`src/rtl/mult_pkg.sv`:
```
// rtl/mult_pkg.sv - shared mode constants, product helper and configuration checks for mult_pipe_param
package mult_pkg;

  localparam logic MULT_UNSIGNED = 1'b0;
  localparam logic MULT_SIGNED   = 1'b1;

  localparam int MIN_OPW = 2;
  localparam int MAX_OPW = 32;
  localparam int MIN_PW  = 1;
  localparam int MAX_PW  = 64;
  localparam int MIN_PL  = 1;
  localparam int MAX_PL  = 4;

  // Widen a w-bit operand to 64 bits, replicating its msb when signed.
  function automatic logic [63:0] extend_operand(input logic [31:0] v, input int w,
                                                 input logic sign);
    logic [63:0] mask;
    logic [63:0] r;
    logic        msb;
    mask = (64'd1 << w) - 64'd1;
    r    = {32'd0, v} & mask;
    msb  = |({32'd0, v} & (64'd1 << (w - 1)));
    if ((sign == MULT_SIGNED) && msb) begin
      r = r | ~mask;
    end
    return r;
  endfunction

  // Low 64 bits of the extended product are exact for any operand pair up to 32x32,
  // so truncating them to wp bits gives both the modulo wrap and the sign/zero fill.
  function automatic logic [63:0] ext_product(input logic [31:0] a, input logic [31:0] b,
                                              input logic sign, input int wa, input int wb,
                                              input int wp);
    logic [63:0] full;
    logic [63:0] keep;
    full = extend_operand(a, wa, sign) * extend_operand(b, wb, sign);
    keep = (wp >= MAX_PW) ? '1 : ((64'd1 << wp) - 64'd1);
    return full & keep;
  endfunction

  function automatic bit cfg_ok(input int wa, input int wb, input int wp, input int pl);
    return (wa >= MIN_OPW) && (wa <= MAX_OPW) &&
           (wb >= MIN_OPW) && (wb <= MAX_OPW) &&
           (wp >= MIN_PW)  && (wp <= MAX_PW)  &&
           (pl >= MIN_PL)  && (pl <= MAX_PL);
  endfunction

endpackage

```
`src/rtl/mult_pipe_stage.sv`:
```
// rtl/mult_pipe_stage.sv - enable-gated pipeline register slice carrying valid and data
module mult_pipe_stage
  import mult_pkg::*;
#(
  parameter int W = 8
) (
  input  logic         clk,
  input  logic         resetn,
  input  logic         en,
  input  logic         valid_in,
  input  logic [W-1:0] data_in,
  output logic         valid_q,
  output logic [W-1:0] data_q
);

  // Shift on enable; a bubble moves the valid bit but keeps the last data word.
  always_ff @(posedge clk) begin
    if (!resetn) begin
      valid_q <= 1'b0;
      data_q  <= '0;
    end else if (en) begin
      valid_q <= valid_in;
      if (valid_in) begin
        data_q <= data_in;
      end
    end
  end

endmodule

```
`src/rtl/mult_pipe_param.sv`:
```
// rtl/mult_pipe_param.sv - parametrised pipelined multiplier top; MULT_ACC_EN adds output accumulation
module mult_pipe_param
  import mult_pkg::*;
#(
  parameter int WIDTHA   = 16,
  parameter int WIDTHB   = 16,
  parameter int WIDTHP   = 32,
  parameter int PIPELINE = 2
) (
  input  logic              Clock,
  input  logic              Reset_n,
  input  logic [WIDTHA-1:0] DataA_,
  input  logic [WIDTHB-1:0] DataB_,
  input  logic              Sign,
`ifdef MULT_ACC_EN
  input  logic              Acc_en,
  input  logic              Acc_clr,
`endif
  input  logic              In_valid,
  output logic              In_ready,
  output logic [WIDTHP-1:0] Result,
  output logic              Out_valid,
  input  logic              Out_ready
);

  // operand slice: {acc_en, acc_clr, sign, a, b}; product slices: {acc_en, acc_clr, product}
  localparam int OPW   = WIDTHA + WIDTHB + 3;
  localparam int PRW   = WIDTHP + 2;
  localparam int NCH   = (PIPELINE > 1) ? PIPELINE - 1 : 1;
  localparam int LASTI = (PIPELINE > 1) ? PIPELINE - 2 : 0;

  if (!cfg_ok(WIDTHA, WIDTHB, WIDTHP, PIPELINE)) begin : g_cfg_err
    $error("mult_pipe_param: WIDTHA/WIDTHB/WIDTHP/PIPELINE out of range");
  end

  logic              advance;
  logic              acc_en_in;
  logic              acc_clr_in;
  logic              op_v;
  logic [OPW-1:0]    op_q;
  logic              mul_valid;
  logic              mul_acc;
  logic              mul_clr;
  logic              mul_sign;
  logic [WIDTHA-1:0] mul_a;
  logic [WIDTHB-1:0] mul_b;
  logic [WIDTHP-1:0] mul_p;
  logic [WIDTHP-1:0] fin_d;
  logic              chain_v [NCH];
  logic [PRW-1:0]    chain_d [NCH];

`ifdef MULT_ACC_EN
  assign acc_en_in  = Acc_en;
  assign acc_clr_in = Acc_clr;
`else
  assign acc_en_in  = 1'b0;
  assign acc_clr_in = 1'b0;
`endif

  // The whole pipe moves together whenever the output slot is free or being drained.
  assign advance  = !Out_valid || Out_ready;
  assign In_ready = advance;

  // Multiplier sees the raw inputs in a single-stage pipe, the registered operands otherwise.
  always_comb begin
    if (PIPELINE == 1) begin
      mul_valid = In_valid;
      {mul_acc, mul_clr, mul_sign, mul_a, mul_b} =
        {acc_en_in, acc_clr_in, Sign, DataA_, DataB_};
    end else begin
      mul_valid = op_v;
      {mul_acc, mul_clr, mul_sign, mul_a, mul_b} = op_q;
    end
  end

  assign mul_p = WIDTHP'(ext_product(32'(mul_a), 32'(mul_b), mul_sign,
                                     WIDTHA, WIDTHB, WIDTHP));

  assign chain_v[0] = mul_valid;
  assign chain_d[0] = {mul_acc, mul_clr, mul_p};

  // Value loaded into the output register: plain product, or running sum when accumulating.
  always_comb begin
    fin_d = chain_d[LASTI][WIDTHP-1:0];
`ifdef MULT_ACC_EN
    if (chain_d[LASTI][WIDTHP+1]) begin
      fin_d = (chain_d[LASTI][WIDTHP] ? '0 : Result) + chain_d[LASTI][WIDTHP-1:0];
    end
`endif
  end

  if (PIPELINE == 1) begin : g_no_opnd
    assign op_v = 1'b0;
    assign op_q = '0;
  end

  for (genvar k = 0; k < PIPELINE; k++) begin : g_stage
    if (k == PIPELINE - 1) begin : g_out
      mult_pipe_stage #(.W(WIDTHP)) u_stage (
        .clk      (Clock),
        .resetn   (Reset_n),
        .en       (advance),
        .valid_in (chain_v[LASTI]),
        .data_in  (fin_d),
        .valid_q  (Out_valid),
        .data_q   (Result)
      );
    end else if (k == 0) begin : g_opnd
      mult_pipe_stage #(.W(OPW)) u_stage (
        .clk      (Clock),
        .resetn   (Reset_n),
        .en       (advance),
        .valid_in (In_valid),
        .data_in  ({acc_en_in, acc_clr_in, Sign, DataA_, DataB_}),
        .valid_q  (op_v),
        .data_q   (op_q)
      );
    end else begin : g_prod
      mult_pipe_stage #(.W(PRW)) u_stage (
        .clk      (Clock),
        .resetn   (Reset_n),
        .en       (advance),
        .valid_in (chain_v[k-1]),
        .data_in  (chain_d[k-1]),
        .valid_q  (chain_v[k]),
        .data_q   (chain_d[k])
      );
    end
  end

endmodule

```
`config.mk`:
```
export PLATFORM = ihp-sg13g2
export DESIGN_NAME = mult_pipe_param
export DESIGN_NICKNAME = d
export VERILOG_FILES = /design/src/rtl/mult_pkg.sv /design/src/rtl/mult_pipe_stage.sv /design/src/rtl/mult_pipe_param.sv
export SDC_FILE = /design/constraint.sdc
export NUM_CORES = 1
export LEC_CHECK = 0
export ABC_AREA = 1
export BUFFER_PORTS_ARGS = -buffer_cell sg13g2_buf_2
export CAP_MARGIN = 20
export CORE_MARGIN = 24
export CORE_UTILIZATION = 45
export CTS_CLUSTER_DIAMETER = 30
export DETAILED_ROUTE_END_ITERATION = 12
export PLACE_DENSITY_LB_ADDON = 0.12
export SLEW_MARGIN = 20
export SYNTH_ARGS = -nofsm -noshare
export SYNTH_HDL_FRONTEND = slang
export SYNTH_SLANG_ARGS = --single-unit
```
`constraint.sdc`:
```
create_clock -name Clock -period 6.8 [get_ports Clock]
set_input_delay 0.34 -clock Clock [delete_from_list [all_inputs] [get_ports Clock]]
set_output_delay 0.34 -clock Clock [all_outputs]
set_load 0.01 [all_outputs]
```
==> results of run 1 <==
-- how the worst min path moves through the flow --
stage                                                 start                                    to  slack, ps  cells after the start
final                                               Reset_n   g_stage[1].g_out.u_stage.data_q[22]        220                      3
after global routing                                Reset_n   g_stage[1].g_out.u_stage.data_q[22]        150                      3
after CTS                                        DataA_[13]  g_stage[0].g_opnd.u_stage.data_q[29]        170                      3
after detailed placement  g_stage[0].g_opnd.u_stage.valid_q     g_stage[0].g_opnd.u_stage.valid_q        310                      2
after global placement    g_stage[0].g_opnd.u_stage.valid_q     g_stage[0].g_opnd.u_stage.valid_q        300                      2
after floorplan           g_stage[0].g_opnd.u_stage.valid_q     g_stage[0].g_opnd.u_stage.valid_q        290                      2
-- state kept, by name, indices dropped and copies added (netlist names) --
register                        count
g_stage.g_opnd.u_stage.data_q      33
g_stage.g_opnd.u_stage.valid_q      1
g_stage.g_out.u_stage.valid_q       1
g_stage.g_out.u_stage.data_q       32
-- power groups by stage --
stage / combinational [mW] / sequential [mW] / clock, mW
final: 1.20 / 0.600 / 0.531
after global routing: 1.35 / 0.604 / 0.569
after CTS: 1.20 / 0.600 / 0.545
after detailed placement: 1.20 / 0.605 / 0
after global placement: 1.18 / 0.605 / 0
after floorplan: 1.02 / 0.595 / 0
-- cell families (layout without fill, tap and decap cells) --
logic type      after synthesis  in the layout
compound gates              493            493
xor+xnor                    661            661
buf+inv                     470            542
other cells                   1             67
flops                        67             67
simple gates               1247           1247
-- cells in the mapped netlist (all sizes together) --
library cell / n
nand4: 2
nor2b: 68
nor3: 6
o21ai: 154
nand2: 621
dfrbpq: 67
and2: 60
xor2: 284
nand3: 145
xnor2: 377
buf: 132
nor2: 244
nand2b: 90
a21o: 58
a21oi: 256
tiehi: 1
nand3b: 5
or2: 5
inv: 338
a22oi: 25
or3: 1
-- worst min-delay path, delay by kind of cell --
kind | cells | cell delay, ps
AO/OA/AOI/OAI | 2 | 80
buffers and inverters | 1 | 90
-- area by class of cell --
| class | instances | area share [%] |
|---|---|---|
| clock buffer | 17 | 2.32 |
| timing repair buffer | 174 | 4.30 |
| clock inverter | 13 | 0.219 |
| tie | 67 | 1.50 |
| sequential | 67 | 10.1 |
| multi-input combinational | 2401 | 75.7 |
| inverter | 338 | 5.85 |
-- per-layer routing --
metal,share of wire (%),track usage (%),vias up
Metal5,0.019,0,-
Metal4,4.4,0.304,8
Metal3,41,13.5,374
Metal1,-,-,9352
Metal2,55,23.3,7665
==> metrics.txt, run 1 <==
# TYPE chip_impl_metric gauge
chip_impl_metric{name="pwr-share-clk",unit="%"} 22.8
chip_impl_metric{name="ys_types",unit=""} 33
chip_impl_metric{name="global_route.overflow_total",unit=""} 0
chip_impl_metric{name="ir_drop",unit="mV"} 3.39
chip_impl_metric{name="synth.mux.area_fraction",unit="%"} 0
chip_impl_metric{name="netlist_area",unit="mm^2"} 0.0315
chip_impl_info{name="failed_checks",value="fanout limit"} 1
chip_impl_metric{name="dieArea",unit="mm^2"} 0.0977
chip_impl_metric{name="worst-path-stages",unit=""} 39
chip_impl_metric{name="metal2_length",unit="um"} 36800
chip_impl_metric{name="comb_power_share",unit="%"} 51.4
chip_impl_info{name="crit_path_frequent_cell",value="sg13g2_nand2_2"} 1
chip_impl_info{name="rr_endpoint",value="g_stage[1].g_out.u_stage.data_q[31]"} 1
chip_impl_info{name="crit_path_start_kind",value="flop"} 1
chip_impl_metric{name="timing.reg2reg.worst_path_depth",unit=""} 39
chip_impl_metric{name="critical_path_required",unit="ps"} 7010
chip_impl_metric{name="maxCapViolCount",unit=""} 0
chip_impl_info{name="mostFrequentLayoutCell",value="sg13g2_nand2_1"} 1
chip_impl_metric{name="report.final.slew_viol_count",unit=""} 0
chip_impl_metric{name="setup_violations",unit=""} 0
chip_impl_metric{name="placement.io_buffers",unit=""} 70
chip_impl_metric{name="via_per_inst",unit=""} 5.65
chip_impl_info{name="critical_path.top_delay_family",value="simple AND/OR/NAND/NOR gates"} 1
chip_impl_metric{name="number_of_hold_repair_buffers_added_at_the_cts_stage",unit=""} 0
chip_impl_metric{name="design.final.nets",unit=""} 3103
chip_impl_metric{name="well_tap_count",unit=""} 0
chip_impl_metric{name="clock_latency",unit="ps"} 320
chip_impl_info{name="worstSetupPathType",value="flop to flop"} 1
chip_impl_info{name="unrepaired_setup_endpoints_after_global_routing",value="no"} 1
chip_impl_metric{name="hold-worst-slack",unit="ps"} 220
chip_impl_metric{name="floorplan.core_area",unit="mm^2"} 0.0690
chip_impl_info{name="endpoint",value="g_stage[1].g_out.u_stage.data_q[31]"} 1
chip_impl_metric{name="xor_xnor_portion_of_the_synthesized_cell_area",unit="%"} 30.5
chip_impl_metric{name="metal3WireLength",unit="um"} 27300
chip_impl_metric{name="antenna_cells_inserted",unit=""} 0
chip_impl_metric{name="layout-drive-gt1-share",unit="%"} 6.79
chip_impl_metric{name="final-hold-violation-count",unit=""} 0
chip_impl_metric{name="starting_utilization_of_the_core_area",unit="%"} 45.6
chip_impl_metric{name="nFillCells",unit=""} 4529
chip_impl_metric{name="fin_crit_sh",unit="%"} 69.2
chip_impl_info{name="master_of_the_slowest_instance_on_the_critical_path",value="sg13g2_a22oi_1"} 1
chip_impl_metric{name="design.portCount",unit=""} 71
chip_impl_metric{name="leakagePower",unit="nW"} 2380
chip_impl_metric{name="layout.cell_area.non_filler",unit="mm^2"} 0.0323
chip_impl_metric{name="area.sequential",unit="mm^2"} 0.00328
chip_impl_metric{name="die_height",unit="um"} 313
chip_impl_metric{name="final_hpwl_from_detailed_placement",unit="um"} 58300
chip_impl_metric{name="route.antenna.remaining_nets",unit=""} 0
chip_impl_info{name="crit-reg2reg-launch",value="g_stage[0].g_opnd.u_stage.data_q[32]"} 1
chip_impl_info{name="layout_common_cells",value="554 x sg13g2_nand2_1, 377 x sg13g2_xnor2_1, 331 x sg13g2_inv_1"} 1
chip_impl_metric{name="detailedRoute.firstPassIterationCount",unit=""} 5
chip_impl_metric{name="max_fanout_violation_count",unit=""} 1
chip_impl_metric{name="worst_path_largest_cell_delay",unit="ps"} 440
chip_impl_metric{name="rows",unit=""} 69
chip_impl_metric{name="pwr-share-seq",unit="%"} 25.8
chip_impl_metric{name="dp.cells",unit=""} 3047
chip_impl_metric{name="worst-endpoint-arrival",unit="ps"} 4920
chip_impl_metric{name="synth-compound-area-share",unit="%"} 15.1
chip_impl_metric{name="register_to_register_path_setup_slack",unit="ps"} 2090
chip_impl_metric{name="vias_in_the_first_global_route",unit=""} 16800
chip_impl_metric{name="worst_slack",unit="ps"} 2090
chip_impl_metric{name="syn-mean-instance-area",unit="um^2"} 10.7
chip_impl_metric{name="grt_usage",unit="%"} 9.02
chip_impl_metric{name="metal4WireLength",unit="um"} 2920
chip_impl_metric{name="path_buf_inv",unit=""} 4
chip_impl_info{name="tritoncts",value="built"} 1
chip_impl_metric{name="fin_skew",unit="ps"} 14.2
chip_impl_metric{name="setup-tns-final",unit="ps"} 0
chip_impl_metric{name="wire_length_of_the_first_global_routing_pass",unit="um"} 105000
chip_impl_metric{name="drt-wirelength-per-cell",unit="um"} 21.8
chip_impl_metric{name="post_cts_setup_inserts",unit=""} 0
chip_impl_metric{name="synth_top_cell_area_share",unit="%"} 17.4
chip_impl_metric{name="synth_sequential_area_ratio",unit="%"} 10.4
chip_impl_metric{name="timing.fmax",unit="GHz"} 0.212
chip_impl_metric{name="powerDensity",unit="mW/mm^2"} 72.0
chip_impl_info{name="clk_root_buffer_cell",value="sg13g2_buf_8"} 1
chip_impl_info{name="critPathLaunch",value="g_stage[0].g_opnd.u_stage.data_q[32]"} 1
chip_impl_info{name="timing.hold.worst.class",value="input port to flop"} 1
chip_impl_metric{name="power.switching_fraction",unit="%"} 38.4
chip_impl_metric{name="final_cells",unit=""} 3077
chip_impl_metric{name="number_of_buffers_added_by_the_clock_tree_synthesis_step",unit=""} 17
chip_impl_info{name="post-synth-top-area-cell",value="sg13g2_xnor2_1"} 1
chip_impl_metric{name="cts_resizes",unit=""} 0
chip_impl_metric{name="clk_pin_slew_worst_paths",unit="ps"} 30
chip_impl_metric{name="ctsHtreeMaxLevel",unit=""} 4
chip_impl_metric{name="crit_path_max_fanout",unit=""} 8
chip_impl_metric{name="layout-area-overhead-vs-synth",unit="%"} 2.72
chip_impl_metric{name="yosysWarningCount",unit=""} 1
chip_impl_metric{name="number_of_antenna_violations_at_the_first_check_in_global_routing",unit=""} 0
chip_impl_metric{name="power_report.internal_total",unit="mW"} 1.43
chip_impl_metric{name="pre_cts_ws",unit="ps"} 2060
chip_impl_metric{name="grt_start_max_net_pins",unit=""} 17
chip_impl_metric{name="netSwitchingPower",unit="uW"} 895
chip_impl_metric{name="postPlaceCellArea",unit="mm^2"} 0.0315
chip_impl_info{name="run_status",value="finished with violations"} 1
chip_impl_metric{name="detail_route.iter0.violations",unit=""} 802
chip_impl_metric{name="report.power.total",unit="mW"} 2.33
chip_impl_info{name="combinational_family_with_the_most_area_after_synthesis",value="simple AND/OR/NAND/NOR gates"} 1
chip_impl_info{name="critPathCaptureType",value="flop"} 1
chip_impl_metric{name="synthSimpleGateAreaFrac",unit="%"} 32.2
chip_impl_metric{name="final_core_util",unit="%"} 46.9
chip_impl_metric{name="cts_max_path_buffers",unit=""} 2
chip_impl_metric{name="routed-via-count",unit=""} 17400
chip_impl_metric{name="timing.max_slew.rel_slack",unit="%"} 80.0
chip_impl_info{name="synthTopCellsByArea",value="sg13g2_xnor2_1 17%, sg13g2_xor2_1 13%, sg13g2_nand2_1 13%"} 1
chip_impl_metric{name="max_slew.worst_pin.slew",unit="ps"} 501
chip_impl_metric{name="routed_wirelength",unit="um"} 67100
chip_impl_metric{name="layout_min_cycle_time",unit="ps"} 4710
chip_impl_metric{name="remaining_drc_errors",unit=""} 0
chip_impl_metric{name="area_of_the_multi_input_gates",unit="mm^2"} 0.0245
chip_impl_metric{name="gpl.final_weighted_congestion",unit=""} 0.520
chip_impl_metric{name="cell_count_after_synthesis",unit=""} 2939
chip_impl_metric{name="die_width",unit="um"} 313
chip_impl_metric{name="postSynthRegisterBits",unit=""} 67
chip_impl_metric{name="cts_sinks",unit=""} 67
No activity file was read; power rests on OpenSTA's default activity.
==> run 2, diff against run 1 <==
==> constraint.sdc (replaced) <==
create_clock -name Clock -period 4.5 [get_ports Clock]
set_input_delay 0.225 -clock Clock [delete_from_list [all_inputs] [get_ports Clock]]
set_output_delay 0.225 -clock Clock [all_outputs]
set_load 0.01 [all_outputs]
==> run 2 against run 1 <==
The flow still finishes with violations (fanout limit). Sequential power rose by 53%. Worst hold slack got worse by 120 ps. Combinational power rose by 56%. Via count rose by 1.3%. Register-to-register slack got worse by 1800 ps. Largest power group unchanged. Highest routed layer unchanged.
==> metrics.txt, run 2 (synthesized netlist as in run 1, its figures left out) <==
# TYPE chip_impl_metric gauge
chip_impl_metric{name="grt_usage",unit="%"} 9.11
chip_impl_metric{name="floorplan.core_area",unit="mm^2"} 0.0690
chip_impl_metric{name="ctsHtreeMaxLevel",unit=""} 4
chip_impl_metric{name="placement.io_buffers",unit=""} 70
chip_impl_metric{name="leakagePower",unit="nW"} 2320
chip_impl_metric{name="layout-area-overhead-vs-synth",unit="%"} 5.65
chip_impl_metric{name="max_fanout_violation_count",unit=""} 1
chip_impl_metric{name="maxCapViolCount",unit=""} 0
chip_impl_metric{name="remaining_drc_errors",unit=""} 0
chip_impl_metric{name="routed-via-count",unit=""} 17600
chip_impl_metric{name="postPlaceCellArea",unit="mm^2"} 0.0318
chip_impl_metric{name="layout_min_cycle_time",unit="ps"} 4190
chip_impl_metric{name="well_tap_count",unit=""} 0
chip_impl_info{name="crit_path_frequent_cell",value="sg13g2_xor2_1"} 1
chip_impl_metric{name="hold-worst-slack",unit="ps"} 96.3
chip_impl_info{name="failed_checks",value="fanout limit"} 1
chip_impl_metric{name="final-hold-violation-count",unit=""} 0
chip_impl_metric{name="number_of_buffers_added_by_the_clock_tree_synthesis_step",unit=""} 17
chip_impl_metric{name="detail_route.iter0.violations",unit=""} 804
chip_impl_metric{name="design.final.nets",unit=""} 3186
chip_impl_metric{name="vias_in_the_first_global_route",unit=""} 17100
chip_impl_metric{name="setup-tns-final",unit="ps"} 0
chip_impl_metric{name="gpl.final_weighted_congestion",unit=""} 0.509
chip_impl_info{name="clk_root_buffer_cell",value="sg13g2_buf_8"} 1
chip_impl_metric{name="netSwitchingPower",unit="mW"} 1.37
chip_impl_metric{name="worst-path-stages",unit=""} 35
chip_impl_metric{name="design.portCount",unit=""} 71
chip_impl_metric{name="fin_skew",unit="ps"} 17.0
chip_impl_metric{name="pre_cts_ws",unit="ps"} 50.7
chip_impl_info{name="layout_common_cells",value="548 x sg13g2_nand2_1, 377 x sg13g2_xnor2_1, 331 x sg13g2_inv_1"} 1
chip_impl_metric{name="critical_path_required",unit="ps"} 4710
chip_impl_info{name="largest_register",value="g_stage.g_opnd.u_stage.data_q"} 1
chip_impl_metric{name="wire_length_of_the_first_global_routing_pass",unit="um"} 107000
chip_impl_metric{name="pwr-share-clk",unit="%"} 22.3
chip_impl_metric{name="comb_power_share",unit="%"} 52.1
chip_impl_metric{name="final_hpwl_from_detailed_placement",unit="um"} 59200
chip_impl_metric{name="via_per_inst",unit=""} 5.58
chip_impl_metric{name="crit_path_max_fanout",unit=""} 6
chip_impl_metric{name="antenna_cells_inserted",unit=""} 0
chip_impl_metric{name="timing.fmax",unit="GHz"} 0.239
chip_impl_metric{name="number_of_flip_flops_under_the_largest_register_name",unit=""} 33
chip_impl_metric{name="path_buf_inv",unit=""} 3
chip_impl_metric{name="detailedRoute.firstPassIterationCount",unit=""} 5
chip_impl_metric{name="setup_violations",unit=""} 0
chip_impl_metric{name="grt_start_max_net_pins",unit=""} 17
chip_impl_metric{name="metal3WireLength",unit="um"} 27300
chip_impl_metric{name="layout-drive-gt1-share",unit="%"} 9.08
chip_impl_metric{name="cts_sinks",unit=""} 67
chip_impl_info{name="worstSetupPathType",value="flop to flop"} 1
chip_impl_metric{name="die_height",unit="um"} 313
chip_impl_metric{name="report.final.slew_viol_count",unit=""} 0
chip_impl_metric{name="drt-wirelength-per-cell",unit="um"} 21.6
chip_impl_metric{name="whs_path_depth",unit=""} 3
chip_impl_metric{name="timing.max_slew.rel_slack",unit="%"} 83.5
chip_impl_metric{name="clk_pin_slew_worst_paths",unit="ps"} 30
chip_impl_metric{name="rows",unit=""} 69
chip_impl_info{name="critical_path.top_delay_family",value="XOR/XNOR gates"} 1
chip_impl_metric{name="area.sequential",unit="mm^2"} 0.00331
chip_impl_metric{name="final_cells",unit=""} 3160
chip_impl_metric{name="cts_max_path_buffers",unit=""} 2
chip_impl_metric{name="power.switching_fraction",unit="%"} 38.3
chip_impl_info{name="run_status",value="finished with violations"} 1
chip_impl_metric{name="area_of_the_multi_input_gates",unit="mm^2"} 0.0245
chip_impl_metric{name="final_core_util",unit="%"} 48.2
chip_impl_info{name="master_of_the_slowest_instance_on_the_critical_path",value="sg13g2_dfrbpq_2"} 1
chip_impl_metric{name="metal4WireLength",unit="um"} 2970
chip_impl_metric{name="report.power.total",unit="mW"} 3.58
chip_impl_metric{name="global_route.overflow_total",unit=""} 0
chip_impl_metric{name="number_of_antenna_violations_at_the_first_check_in_global_routing",unit=""} 0
chip_impl_metric{name="worst_path_largest_cell_delay",unit="ps"} 230
chip_impl_metric{name="dp.cells",unit=""} 3078
chip_impl_info{name="timing.hold.worst.class",value="input port to flop"} 1
chip_impl_info{name="tritoncts",value="built"} 1
chip_impl_metric{name="powerDensity",unit="mW/mm^2"} 108
chip_impl_metric{name="routed_wirelength",unit="um"} 68300
chip_impl_info{name="critPathCaptureType",value="flop"} 1
chip_impl_metric{name="metal2_length",unit="um"} 38000
chip_impl_metric{name="fin_crit_sh",unit="%"} 93.0
chip_impl_metric{name="nFillCells",unit=""} 4528
chip_impl_metric{name="ir_drop",unit="mV"} 12.9
chip_impl_metric{name="clock_latency",unit="ps"} 320
chip_impl_metric{name="worst_slack",unit="ps"} 313
chip_impl_metric{name="pwr-share-seq",unit="%"} 25.6
chip_impl_metric{name="max_slew.worst_pin.slew",unit="ps"} 413
chip_impl_metric{name="layout.cell_area.non_filler",unit="mm^2"} 0.0333
chip_impl_metric{name="route.antenna.remaining_nets",unit=""} 0
chip_impl_info{name="mostFrequentLayoutCell",value="sg13g2_nand2_1"} 1
chip_impl_metric{name="number_of_hold_repair_buffers_added_at_the_cts_stage",unit=""} 0
chip_impl_metric{name="timing.reg2reg.worst_path_depth",unit=""} 35
chip_impl_info{name="crit_path_start_kind",value="flop"} 1
chip_impl_metric{name="die_width",unit="um"} 313
chip_impl_metric{name="starting_utilization_of_the_core_area",unit="%"} 45.6
chip_impl_metric{name="power_report.internal_total",unit="mW"} 2.21
chip_impl_metric{name="dieArea",unit="mm^2"} 0.0977
chip_impl_metric{name="worst-endpoint-arrival",unit="ps"} 4400
chip_impl_info{name="largest_registers",value="g_stage.g_opnd.u_stage.data_q: 33 flops, g_stage.g_out.u_stage.data_q: 32 flops"} 1
[run 2: cell type report]
class | count | share of cell area (%)
Sequential cell | 67 | 9.96
Timing Repair Buffer | 257 | 6.68
Clock buffer | 17 | 2.25
Inverter | 338 | 5.68
Tie cell | 67 | 1.46
Clock inverter | 13 | 0.213
Multi-Input combinational cell | 2401 | 73.7
[run 2: final timing paths]
check	slack, ps	start	endpoint
worst max-delay path	310	g_stage[0].g_opnd.u_stage.data_q[21]	g_stage[1].g_out.u_stage.data_q[31]
worst min-delay path	100	In_valid	g_stage[0].g_opnd.u_stage.valid_q
worst max register to register	310	g_stage[0].g_opnd.u_stage.data_q[21]	g_stage[1].g_out.u_stage.data_q[31]
worst min register to register	310	g_stage[0].g_opnd.u_stage.valid_q	g_stage[0].g_opnd.u_stage.valid_q
[run 2: what timing repair did]
action                                  4_1_cts  5_1_grt
setup buffers                                 0       52
gates resized for setup                       0       72
endpoints found under the setup margin        0       11
[run 2: power by group through the flow]
stage	Sequential, mW	Combinational, mW	Clock [mW]
finish	0.919	1.87	0.799
global route	0.925	2.09	0.858
CTS	0.915	1.83	0.820
detailed placement	0.922	1.82	0
global placement	0.921	1.79	0
floorplan	0.898	1.53	0
[run 2: tightest hold or removal path, cell delays in order]
cell            delay, ps
sg13g2_buf_2           60
sg13g2_nand2_1         40
sg13g2_a21oi_1         60
[run 2: metal layers]
metal	vias up	share of wire, %	global-route usage (%)
Metal1	9520	-	-
Metal2	7749	56	23.6
Metal3	360	40	13.5
Metal4	2	4.4	0.370
Metal5	-	0.0015	0
==> run 3, diff against run 2 <==
--- a/config.mk
+++ b/config.mk
@@ -9,7 +9,7 @@
 export BUFFER_PORTS_ARGS = -buffer_cell sg13g2_buf_2
 export CAP_MARGIN = 20
 export CORE_MARGIN = 24
-export CORE_UTILIZATION = 45
+export CORE_UTILIZATION = 37
 export CTS_CLUSTER_DIAMETER = 30
 export DETAILED_ROUTE_END_ITERATION = 12
 export PLACE_DENSITY_LB_ADDON = 0.12
==> constraint.sdc (replaced) <==
create_clock -name Clock -period 5 [get_ports Clock]
set_input_delay 0.25 -clock Clock [delete_from_list [all_inputs] [get_ports Clock]]
set_output_delay 0.25 -clock Clock [all_outputs]
set_load 0.01 [all_outputs]
==> run 3 against run 2 <==
The flow still finishes with violations (fanout limit). Sequential cell count is the same. Die area grew 18%. Sequential power shrank 10%. Routed wire length grew 1.7%. Count of clock-buffer cells in the layout is the same. Utilization shrank 9.4 points. Via count shrank 1.9%. Critical endpoint unchanged. Largest power group unchanged.
==> metrics.txt, run 3 (synthesized netlist as in run 1, its figures left out) <==
# TYPE chip_impl_metric gauge
chip_impl_metric{name="design.portCount",unit=""} 71
chip_impl_metric{name="number_of_buffers_added_by_the_clock_tree_synthesis_step",unit=""} 17
chip_impl_metric{name="floorplan.core_area",unit="mm^2"} 0.0837
chip_impl_info{name="mostFrequentLayoutCell",value="sg13g2_nand2_1"} 1
chip_impl_metric{name="leakagePower",unit="nW"} 3280
chip_impl_metric{name="fin_crit_sh",unit="%"} 88.3
chip_impl_info{name="crit_path_start_kind",value="flop"} 1
chip_impl_metric{name="starting_utilization_of_the_core_area",unit="%"} 37.6
chip_impl_metric{name="max_fanout_violation_count",unit=""} 1
chip_impl_metric{name="detailedRoute.firstPassIterationCount",unit=""} 5
chip_impl_metric{name="grt_start_max_net_pins",unit=""} 17
chip_impl_metric{name="final-hold-violation-count",unit=""} 0
chip_impl_info{name="clk_root_buffer_cell",value="sg13g2_buf_16"} 1
chip_impl_info{name="unrepaired_setup_endpoints_after_global_routing",value="no"} 1
chip_impl_metric{name="layout-drive-gt1-share",unit="%"} 7.29
chip_impl_metric{name="powerDensity",unit="mW/mm^2"} 97.9
chip_impl_metric{name="comb_power_share",unit="%"} 51.0
chip_impl_metric{name="wire_length_of_the_first_global_routing_pass",unit="um"} 107000
chip_impl_metric{name="netSwitchingPower",unit="mW"} 1.22
chip_impl_metric{name="die_width",unit="um"} 340
chip_impl_info{name="largest_registers",value="g_stage.g_opnd.u_stage.data_q: 33 flops, g_stage.g_out.u_stage.data_q: 32 flops"} 1
chip_impl_metric{name="report.final.slew_viol_count",unit=""} 0
chip_impl_metric{name="die_height",unit="um"} 340
chip_impl_info{name="run_status",value="finished with violations"} 1
chip_impl_metric{name="setup_violations",unit=""} 0
chip_impl_metric{name="cts_sinks",unit=""} 67
chip_impl_metric{name="pwr-share-seq",unit="%"} 26.0
chip_impl_metric{name="dieArea",unit="mm^2"} 0.115
chip_impl_metric{name="route.antenna.remaining_nets",unit=""} 0
chip_impl_metric{name="critical_path_required",unit="ps"} 5110
chip_impl_metric{name="routed_wirelength",unit="um"} 69400
chip_impl_metric{name="drt-wirelength-per-cell",unit="um"} 22.5
chip_impl_metric{name="worst-endpoint-arrival",unit="ps"} 4520
chip_impl_metric{name="max_slew.worst_pin.slew",unit="ps"} 532
chip_impl_metric{name="pwr-share-clk",unit="%"} 23.0
chip_impl_metric{name="antenna_cells_inserted",unit=""} 0
chip_impl_info{name="master_of_the_slowest_instance_on_the_critical_path",value="sg13g2_dfrbpq_1"} 1
chip_impl_metric{name="layout-area-overhead-vs-synth",unit="%"} 3.11
chip_impl_metric{name="routed-via-count",unit=""} 17300
chip_impl_metric{name="ir_drop",unit="mV"} 3.79
chip_impl_metric{name="nFillCells",unit=""} 5703
chip_impl_info{name="critical_path.top_delay_family",value="XOR/XNOR gates"} 1
chip_impl_metric{name="ctsHtreeMaxLevel",unit=""} 4
chip_impl_metric{name="clk_pin_slew_worst_paths",unit="ps"} 20
chip_impl_metric{name="number_of_flip_flops_under_the_largest_register_name",unit=""} 33
chip_impl_metric{name="final_hpwl_from_detailed_placement",unit="um"} 60400
chip_impl_metric{name="grt_usage",unit="%"} 7.81
chip_impl_metric{name="placement.io_buffers",unit=""} 70
chip_impl_metric{name="via_per_inst",unit=""} 5.60
chip_impl_info{name="crit_path_frequent_cell",value="sg13g2_xor2_1"} 1
chip_impl_metric{name="rows",unit=""} 76
chip_impl_metric{name="well_tap_count",unit=""} 0
chip_impl_info{name="failed_checks",value="fanout limit"} 1
chip_impl_metric{name="maxCapViolCount",unit=""} 0
chip_impl_metric{name="global_route.overflow_total",unit=""} 0
chip_impl_metric{name="timing.max_slew.rel_slack",unit="%"} 78.8
chip_impl_metric{name="power.switching_fraction",unit="%"} 38.2
chip_impl_info{name="timing.hold.worst.class",value="input port to flop"} 1
chip_impl_metric{name="power_report.internal_total",unit="mW"} 1.96
chip_impl_metric{name="detail_route.iter0.violations",unit=""} 786
chip_impl_metric{name="path_buf_inv",unit=""} 1
chip_impl_metric{name="setup-tns-final",unit="ps"} 0
chip_impl_metric{name="timing.fmax",unit="GHz"} 0.226
chip_impl_metric{name="number_of_antenna_violations_at_the_first_check_in_global_routing",unit=""} 0
chip_impl_metric{name="gpl.final_weighted_congestion",unit=""} 0.505
chip_impl_metric{name="fin_skew",unit="ps"} 18.9
chip_impl_info{name="layout_common_cells",value="554 x sg13g2_nand2_1, 377 x sg13g2_xnor2_1, 331 x sg13g2_inv_1"} 1
chip_impl_info{name="worstSetupPathType",value="flop to flop"} 1
chip_impl_metric{name="postPlaceCellArea",unit="mm^2"} 0.0316
chip_impl_info{name="tritoncts",value="built"} 1
chip_impl_info{name="largest_register",value="g_stage.g_opnd.u_stage.data_q"} 1
chip_impl_info{name="critPathCaptureType",value="flop"} 1
chip_impl_metric{name="design.final.nets",unit=""} 3111
chip_impl_metric{name="clock_latency",unit="ps"} 240
chip_impl_metric{name="vias_in_the_first_global_route",unit=""} 16700
chip_impl_metric{name="worst_path_largest_cell_delay",unit="ps"} 360
chip_impl_metric{name="crit_path_max_fanout",unit=""} 8
chip_impl_metric{name="cts_max_path_buffers",unit=""} 2
chip_impl_metric{name="register_to_register_path_setup_slack",unit="ps"} 580
chip_impl_metric{name="layout.cell_area.non_filler",unit="mm^2"} 0.0325
chip_impl_metric{name="remaining_drc_errors",unit=""} 0
chip_impl_metric{name="layout_min_cycle_time",unit="ps"} 4420
[run 3: changes by cell type in the layout (fill, tap and decap cells not counted), sizes merged]
cell	change
buf	-75
[run 3: final timing paths]
| kind | start | to | cells past startpoint |
|---|---|---|---|
| max | g_stage[0].g_opnd.u_stage.data_q[21] | g_stage[1].g_out.u_stage.data_q[31] | 33 |
| min | DataA_[13] | g_stage[0].g_opnd.u_stage.data_q[29] | 3 |
| max reg2reg | g_stage[0].g_opnd.u_stage.data_q[21] | g_stage[1].g_out.u_stage.data_q[31] | 33 |
| min reg2reg | g_stage[0].g_opnd.u_stage.data_q[11] | g_stage[0].g_opnd.u_stage.data_q[11] | 2 |
[run 3: metrics by stage]
| step | utilization, % | std cells | power [mW] | hold slack, ps | worst slack (ps) |
|---|---|---|---|---|---|
| after floorplan | - | 3005 | 2.19 | 286 | 1300 |
| after global placement | 37.7 | 3051 | 2.45 | 299 | 560 |
| after detailed placement | 37.7 | 3051 | 2.47 | 304 | 415 |
| after CTS | 38.7 | 3081 | 3.22 | 131 | 329 |
| after global routing | 38.8 | 3085 | 3.44 | 127 | 2.14 |
| final | 38.8 | 3085 | 3.18 | 223 | 584 |
[run 3: cell type report]
type / count / area [um^2] / area share, %
Clock buffer: 17 / 771 / 2.38
Clock inverter: 13 / 70.8 / 0.218
Inverter: 338 / 1890 / 5.82
Multi-Input combinational cell: 2401 / 24500 / 75.4
Sequential cell: 67 / 3290 / 10.1
Tie cell: 67 / 486 / 1.50
Timing Repair Buffer: 182 / 1480 / 4.57
[run 3: worst reg2reg max path, delay by kind of cell (launching register included)]
kind	cells	stage delay, ps
AO/OA/AOI/OAI	3	410
flip-flops	1	360
buffers and inverters	1	60
AND/OR/NAND/NOR	17	1400
XOR/XNOR	12	2050
[run 3: power by group through the flow]
stage / clock network [mW] / registers, mW / logic [mW]
global placement: 0 / 0.831 / 1.62
floorplan: 0 / 0.809 / 1.38
finish: 0.732 / 0.826 / 1.62
detailed placement: 0 / 0.832 / 1.64
CTS: 0.752 / 0.826 / 1.64
global route: 0.779 / 0.832 / 1.83
[run 3: timing repair]
action,CTS,global route
hold buffers,0,0
setup endpoints to repair,0,5
gates resized for setup,0,8
setup buffers,0,4
[run 3: metal layers]
| layer | vias to the layer above | wire [um] | GRT usage (%) |
|---|---|---|---|
| Metal5 | - | 5 | 0 |
| Metal4 | 2 | 1850 | 0 |
| Metal3 | 315 | 27800 | 11.6 |
| Metal2 | 7599 | 39700 | 20.6 |
| Metal1 | 9374 | - | - |
